$ cat src/rtl/muldiv_pkg.sv
// rtl/muldiv_pkg.sv - shared encodings for the EX-stage multiply/divide sequencer
package muldiv_pkg;

    localparam int MULDIV_WIDTH = 32;

    typedef enum logic [1:0] {
        OP_MULT  = 2'b00,
        OP_MULTU = 2'b01,
        OP_DIV   = 2'b10,
        OP_DIVU  = 2'b11
    } muldiv_op_e;

    typedef enum logic [1:0] {
        IDLE = 2'b00,
        ITER = 2'b01,
        FIX  = 2'b10
    } muldiv_state_e;

endpackage

$ cat src/rtl/muldiv_step.sv
// rtl/muldiv_step.sv - one radix-2 shift-add (multiply) or restoring shift-subtract (divide) step
module muldiv_step #(
    parameter int WIDTH = 32
) (
    input  logic [2*WIDTH-1:0] acc,
    input  logic [WIDTH-1:0]   operand,
    input  logic               is_div,
    output logic [2*WIDTH-1:0] acc_nxt
);

    logic [WIDTH:0]   mul_sum;
    logic [WIDTH-1:0] rem_sh;
    logic [WIDTH-1:0] diff;
    logic             borrow;
    logic             ge;

    always_comb begin
        mul_sum = {1'b0, acc[2*WIDTH-1:WIDTH]} + (acc[0] ? {1'b0, operand} : {(WIDTH+1){1'b0}});

        // The shifted-out remainder MSB means the trial value is >= 2**WIDTH, so it always subtracts
        // and the low WIDTH bits of the difference are exact.
        rem_sh           = acc[2*WIDTH-2:WIDTH-1];
        {borrow, diff}   = {1'b0, rem_sh} - {1'b0, operand};
        ge               = acc[2*WIDTH-1] | ~borrow;

        if (is_div) begin
            acc_nxt = {(ge ? diff : rem_sh), acc[WIDTH-2:0], ge};
        end else begin
            acc_nxt = {mul_sum, acc[WIDTH-1:1]};
        end
    end

endmodule

$ cat src/rtl/ex_muldiv_seq.sv
// rtl/ex_muldiv_seq.sv - iterative MULT/MULTU/DIV/DIVU sequencer owning HI/LO, with pipeline stall
module ex_muldiv_seq
    import muldiv_pkg::*;
#(
    parameter int WIDTH = MULDIV_WIDTH,
    parameter int CNT_W = 5
) (
    input  logic             clk,
    input  logic             reset,
    input  logic             start,
    input  logic [1:0]       op,
    input  logic [WIDTH-1:0] rs_val,
    input  logic [WIDTH-1:0] rt_val,
    input  logic             flush,
    input  logic             hilo_rd,
    input  logic             wr_hi,
    input  logic             wr_lo,
    input  logic [WIDTH-1:0] wdata,
    output logic             busy,
    output logic             stall,
    output logic             done,
    output logic             div_zero,
    output logic [WIDTH-1:0] hi,
    output logic [WIDTH-1:0] lo
);

    muldiv_state_e state, state_nxt;

    logic [CNT_W-1:0]   cnt;
    logic               is_div_q;
    logic               sign_res_q;
    logic               sign_rem_q;
    logic               b_zero_q;
    logic [WIDTH-1:0]   opnd_q;
    logic [2*WIDTH-1:0] acc_q;
    logic [2*WIDTH-1:0] acc_step;

    logic               is_signed;
    logic               rs_neg;
    logic               rt_neg;
    logic [WIDTH-1:0]   rs_mag;
    logic [WIDTH-1:0]   rt_mag;
    logic               accept;
    logic               last_iter;
    logic [WIDTH-1:0]   quot;
    logic [WIDTH-1:0]   rem;

    assign is_signed = ~op[0];
    assign rs_neg    = is_signed & rs_val[WIDTH-1];
    assign rt_neg    = is_signed & rt_val[WIDTH-1];
    assign rs_mag    = rs_neg ? (~rs_val + 1'b1) : rs_val;
    assign rt_mag    = rt_neg ? (~rt_val + 1'b1) : rt_val;
    assign accept    = (state == IDLE) & start & ~flush;
    assign last_iter = (cnt == CNT_W'(WIDTH-1));
    assign quot      = acc_q[WIDTH-1:0];
    assign rem       = acc_q[2*WIDTH-1:WIDTH];

    assign busy  = (state != IDLE);
    assign stall = busy & (start | hilo_rd | wr_hi | wr_lo);

    muldiv_step #(.WIDTH(WIDTH)) u_step (
        .acc     (acc_q),
        .operand (opnd_q),
        .is_div  (is_div_q),
        .acc_nxt (acc_step)
    );

    always_ff @(posedge clk or negedge reset) begin
        if (!reset) begin
            state <= IDLE;
        end else begin
            state <= state_nxt;
        end
    end

    always_comb begin
        state_nxt = state;
        case (state)
            IDLE:    if (accept) state_nxt = ITER;
            ITER:    if (flush) state_nxt = IDLE;
                     else if (last_iter) state_nxt = FIX;
            FIX:     state_nxt = IDLE;
            default: state_nxt = IDLE;
        endcase
    end

    always_ff @(posedge clk or negedge reset) begin
        if (!reset) begin
            cnt        <= '0;
            is_div_q   <= 1'b0;
            sign_res_q <= 1'b0;
            sign_rem_q <= 1'b0;
            b_zero_q   <= 1'b0;
            opnd_q     <= '0;
            acc_q      <= '0;
            hi         <= '0;
            lo         <= '0;
            done       <= 1'b0;
            div_zero   <= 1'b0;
        end else begin
            done <= 1'b0;
            case (state)
                IDLE: begin
                    if (wr_hi) hi <= wdata;
                    if (wr_lo) lo <= wdata;
                    if (accept) begin
                        is_div_q   <= op[1];
                        sign_res_q <= rs_neg ^ rt_neg;
                        sign_rem_q <= rs_neg;
                        b_zero_q   <= (rt_val == '0);
                        // Low half holds the multiplier (mul) or the dividend bits still to shift in (div).
                        opnd_q     <= op[1] ? rt_mag : rs_mag;
                        acc_q      <= {{WIDTH{1'b0}}, (op[1] ? rs_mag : rt_mag)};
                        cnt        <= '0;
                    end
                end
                ITER: begin
                    if (!flush) begin
                        acc_q <= acc_step;
                        cnt   <= cnt + 1'b1;
                    end
                end
                FIX: begin
                    if (!flush) begin
                        done <= 1'b1;
                        if (is_div_q) begin
                            div_zero <= b_zero_q;
                            lo       <= b_zero_q ? {WIDTH{1'b1}} : (sign_res_q ? (~quot + 1'b1) : quot);
                            hi       <= sign_rem_q ? (~rem + 1'b1) : rem;
                        end else begin
                            {hi, lo} <= sign_res_q ? (~acc_q + 1'b1) : acc_q;
                        end
                    end
                end
                default: ;
            endcase
        end
    end

endmodule

$ cat config.mk
export PLATFORM = asap7
export DESIGN_NAME = ex_muldiv_seq
export DESIGN_NICKNAME = d
export VERILOG_FILES = /design/src/rtl/muldiv_pkg.sv /design/src/rtl/muldiv_step.sv /design/src/rtl/ex_muldiv_seq.sv
export SDC_FILE = /design/constraint.sdc
export NUM_CORES = 1
export LEC_CHECK = 0
export BUFFER_PORTS_ARGS = -buffer_cell BUFx4_ASAP7_75t_R
export CAP_MARGIN = 20
export CORE_MARGIN = 1
export CORE_UTILIZATION = 39
export CORNER = WC
export CTS_BUF_LIST = BUFx2_ASAP7_75t_R BUFx4_ASAP7_75t_R BUFx8_ASAP7_75t_R
export DETAILED_ROUTE_END_ITERATION = 7
export PLACE_DENSITY = 0.65
export SYNTH_ARGS = -nofsm -noshare
export SYNTH_HDL_FRONTEND = slang
export SYNTH_HIERARCHICAL = 1
export SYNTH_MINIMUM_KEEP_SIZE = 0
export SYNTH_SLANG_ARGS = --single-unit
$ cat constraint.sdc
# times in ps, capacitances in fF
create_clock -name clk -period 1050 [get_ports clk]
set_input_delay 210 -clock clk [delete_from_list [all_inputs] [get_ports clk]]
set_output_delay 210 -clock clk [all_outputs]
set_load 0.5 [all_outputs]
==> flow_metrics.env <==
export IMPL_rr_startpoint="acc_q[31]"
export IMPL_nNetsFinal=2793
export IMPL_max_slew_worst_pin_slew_ps=313
export IMPL_place_area_um2=323
export IMPL_synthSimpleGateAreaFrac_pct=23.4
export IMPL_port_buffers=172
export IMPL_globalRoutem2Util_pct=28.7
export IMPL_ys_top_cells_by_count="259 x INVx1, 256 x AO21x1, 213 x AND2x2"
export IMPL_r2r_slack_ps=165
export IMPL_routabilityCongestion=0.643
export IMPL_grt_pass1_wl_um=13500
export IMPL_first_pass_iters=5
export IMPL_cp_max_fo=18
export IMPL_synth_compound_area_share_pct=30.6
export IMPL_max_cap_viol_count=0
export IMPL_synthAdderAreaFrac_pct=2.09
export IMPL_syn_area_per_cell_um2=0.121
export IMPL_postCtsSetupRepairBufs=0
export IMPL_diodes=0
export IMPL_ir_drop_uv=1200
export IMPL_hold_end="opnd_q[0]"
export IMPL_drive_gt1_share_pct=41.0
export IMPL_setup_violations=0
export IMPL_grt_use_m3_pct=23.9
export IMPL_required_ps=1140
export IMPL_synth_area_leaders="DFFASRHQNx1 22%, XNOR2x2 9.5%, AO21x1 7.4%"
export IMPL_netlist_area_um2=305
export IMPL_stdcell_area_um2=328
export IMPL_worstSetupEndpointType="flop"
export IMPL_grt_pass1_vias=22400
export IMPL_coreArea_um2=776
export IMPL_rows=103
export IMPL_m4_usage_pct=4.15
export IMPL_vias_per_cell=8.91
export IMPL_htree_levels=4
export IMPL_ios=173
export IMPL_hold_start="opnd_q[0]"
export IMPL_slew_violations=0
export IMPL_final_antenna_net_count=0
export IMPL_grt_max_degree=73
export IMPL_cts_root_buffer="BUFx8"
export IMPL_yosysMostFrequentCell="INVx1"
export IMPL_netlist_cell_type_count=46
export IMPL_multi_input_area_um2=210
export IMPL_fin_crit_sh_pct=84.3
export IMPL_path_class="flop to flop"
export IMPL_fin_crit_ps=885
export IMPL_die_h_um=29.9
export IMPL_max_slew_margin_rel_pct=2.31
export IMPL_start_util_pct=39.2
export IMPL_die_w_um=29.9
export IMPL_die_area_um2=897
export IMPL_drc=0
export IMPL_fillers=3941
export IMPL_synth_warning_count=33
export IMPL_finClkSkew_ps=10.2
export IMPL_areaGrowthSynthToFinish_pct=7.82
export IMPL_ctsHoldBuffers=0
export IMPL_synthArstFlopShare_pct=100
export IMPL_ctsResizeCount=0
export IMPL_hp_class="flop to flop"
export IMPL_r2r_end="acc_q[62]"
export IMPL_synth_top_area_share_pct=21.5
export IMPL_groute_usage_overall_pct=12.1
export IMPL_synth_comb_area_leader="compound AO/OA/AOI/OAI gates"
export IMPL_routed_via_count=26300
export IMPL_start_kind="flop"
export IMPL_rsz0062_at_grt="false"
export IMPL_routedWlPerCell_um=3.16
export IMPL_clk_path_buf_depth=2
export IMPL_finalSetupTns_ps=0
export IMPL_arrival_ps=975
export IMPL_yosysTopAreaCell="DFFASRHQNx1"
export IMPL_clkSinkCount=173
export IMPL_ys_seq_elements=173
export IMPL_hpwl_um=7450
export IMPL_wl_um=9330
export IMPL_clkLatencyLatePin_ps=103
export IMPL_power_density_nw_per_um2=3680
export IMPL_clock_fmax_mhz=1130
export IMPL_regArea_um2=65.6
export IMPL_overflow=0
export IMPL_reg2regPathDepth=13
export IMPL_cts_tree="built"
export IMPL_ys_seq_area_share_pct=21.5
export IMPL_synth_xor_area_share_pct=13.0
export IMPL_status="completed"
export IMPL_ys_flop_type="DFFASRHQNx1"
export IMPL_clkTransAtPathRegs_ps=30
export IMPL_busiest_layer="M2"
export IMPL_cts_buffers=17
export IMPL_synth_cells=2508
export IMPL_whs_path_depth=1
export IMPL_leakage_uw=3.51
export IMPL_drt_iter0_drc=974
export IMPL_hold_viol=0
## how the worst max path moves through the flow
stage	slack [ps]	start	cells past startpoint	end
floorplan	257	acc_q[32]	14	acc_q[36]
global placement	194	acc_q[31]	13	acc_q[62]
detailed placement	188	acc_q[31]	13	acc_q[62]
CTS	180	acc_q[31]	13	acc_q[62]
global route	142	acc_q[31]	13	acc_q[62]
finish	165	acc_q[31]	13	acc_q[62]
## layout by cell type (no fill, tap or decap), types with 40 or more instances in the layout
master         n
AO32x1        60
MAJx2         47
AND4x1        75
OR2x2         52
TIEHIx1      173
OA211x2      100
INVx1        256
OAI21x1       40
XNOR2x2      180
BUFx4        171
AO221x1       52
DFFASRHQNx1  173
AO21x1       256
OA21x2       132
NAND2x1       85
OR3x1         79
AND2x2       213
NOR2x1        41
AND3x1       123
XOR2x2        54
## sequential cells by signal (all words and copies together) (netlist names)
register,count
acc_q,64
hi,32
lo,32
opnd_q,32
cnt,5
state,2
b_zero_q,1
div_zero,1
done,1
is_div_q,1
sign_rem_q,1
sign_res_q,1
## per-stage QoR
step / hold WS (ps) / utilization, % / setup WS [ps] / cells / total power (uW)
4_1_cts: 85.2 / 42.3 / 180 / 2957 / 1190
2_1_floorplan: 79.1 / - / 257 / 2680 / 959
3_5_place_dp: 85.5 / 41.6 / 188 / 2926 / 1080
3_3_place_gp: 83.9 / 41.6 / 194 / 2926 / 1070
6_report: 85.6 / 42.3 / 165 / 2957 / 1210
5_1_grt: 88.1 / 42.3 / 142 / 2957 / 1240
## area by class of cell
cell class | count | share of cell area (%)
Multi-Input combinational cell | 1855 | 64.1
Sequential cell | 173 | 20.0
Timing Repair Buffer | 206 | 6.17
Inverter | 261 | 3.52
Tie cell | 173 | 2.30
Tap cell | 258 | 2.29
Clock buffer | 17 | 0.906
Clock inverter | 14 | 0.781
## worst max-delay path, stage by stage, from the launching register on
cell and delay, ps:
DFFASRHQNx1 136, INVx1 62, INVx1 32, AND2x2 38, FAx1 37, MAJx2 57, OA211x2 60, OA31x2 46
OR3x1 56, AO221x2 86, OA21x2 80, OA211x2 81, OR4x1 52, AO32x1 45
## routing by layer
layer	wire length, um	vias up	share of wire, %
M3	4440	2392	48
M4	1270	211	14
M1	-	9170	-
M5	240	4	2.6
M7	6	-	0.064
M6	1	2	0.011
M2	3370	14600	36
## power breakdown
part           switching (uW)  internal, uW  total, uW  leakage (uW)
combinational             442           427        872          3.03
sequential               41.8           180        223         0.398
clock                    65.0          50.5        116        0.0830
total                     548           658       1210          3.51
## cells by family after synthesis
logic type      after synthesis
simple gates                767
fa+ha+maj                    48
compound gates              794
buf+inv                     479
xor+xnor                    246
other cells                   1
flops                       173
(Power assumes the default switching activity.)
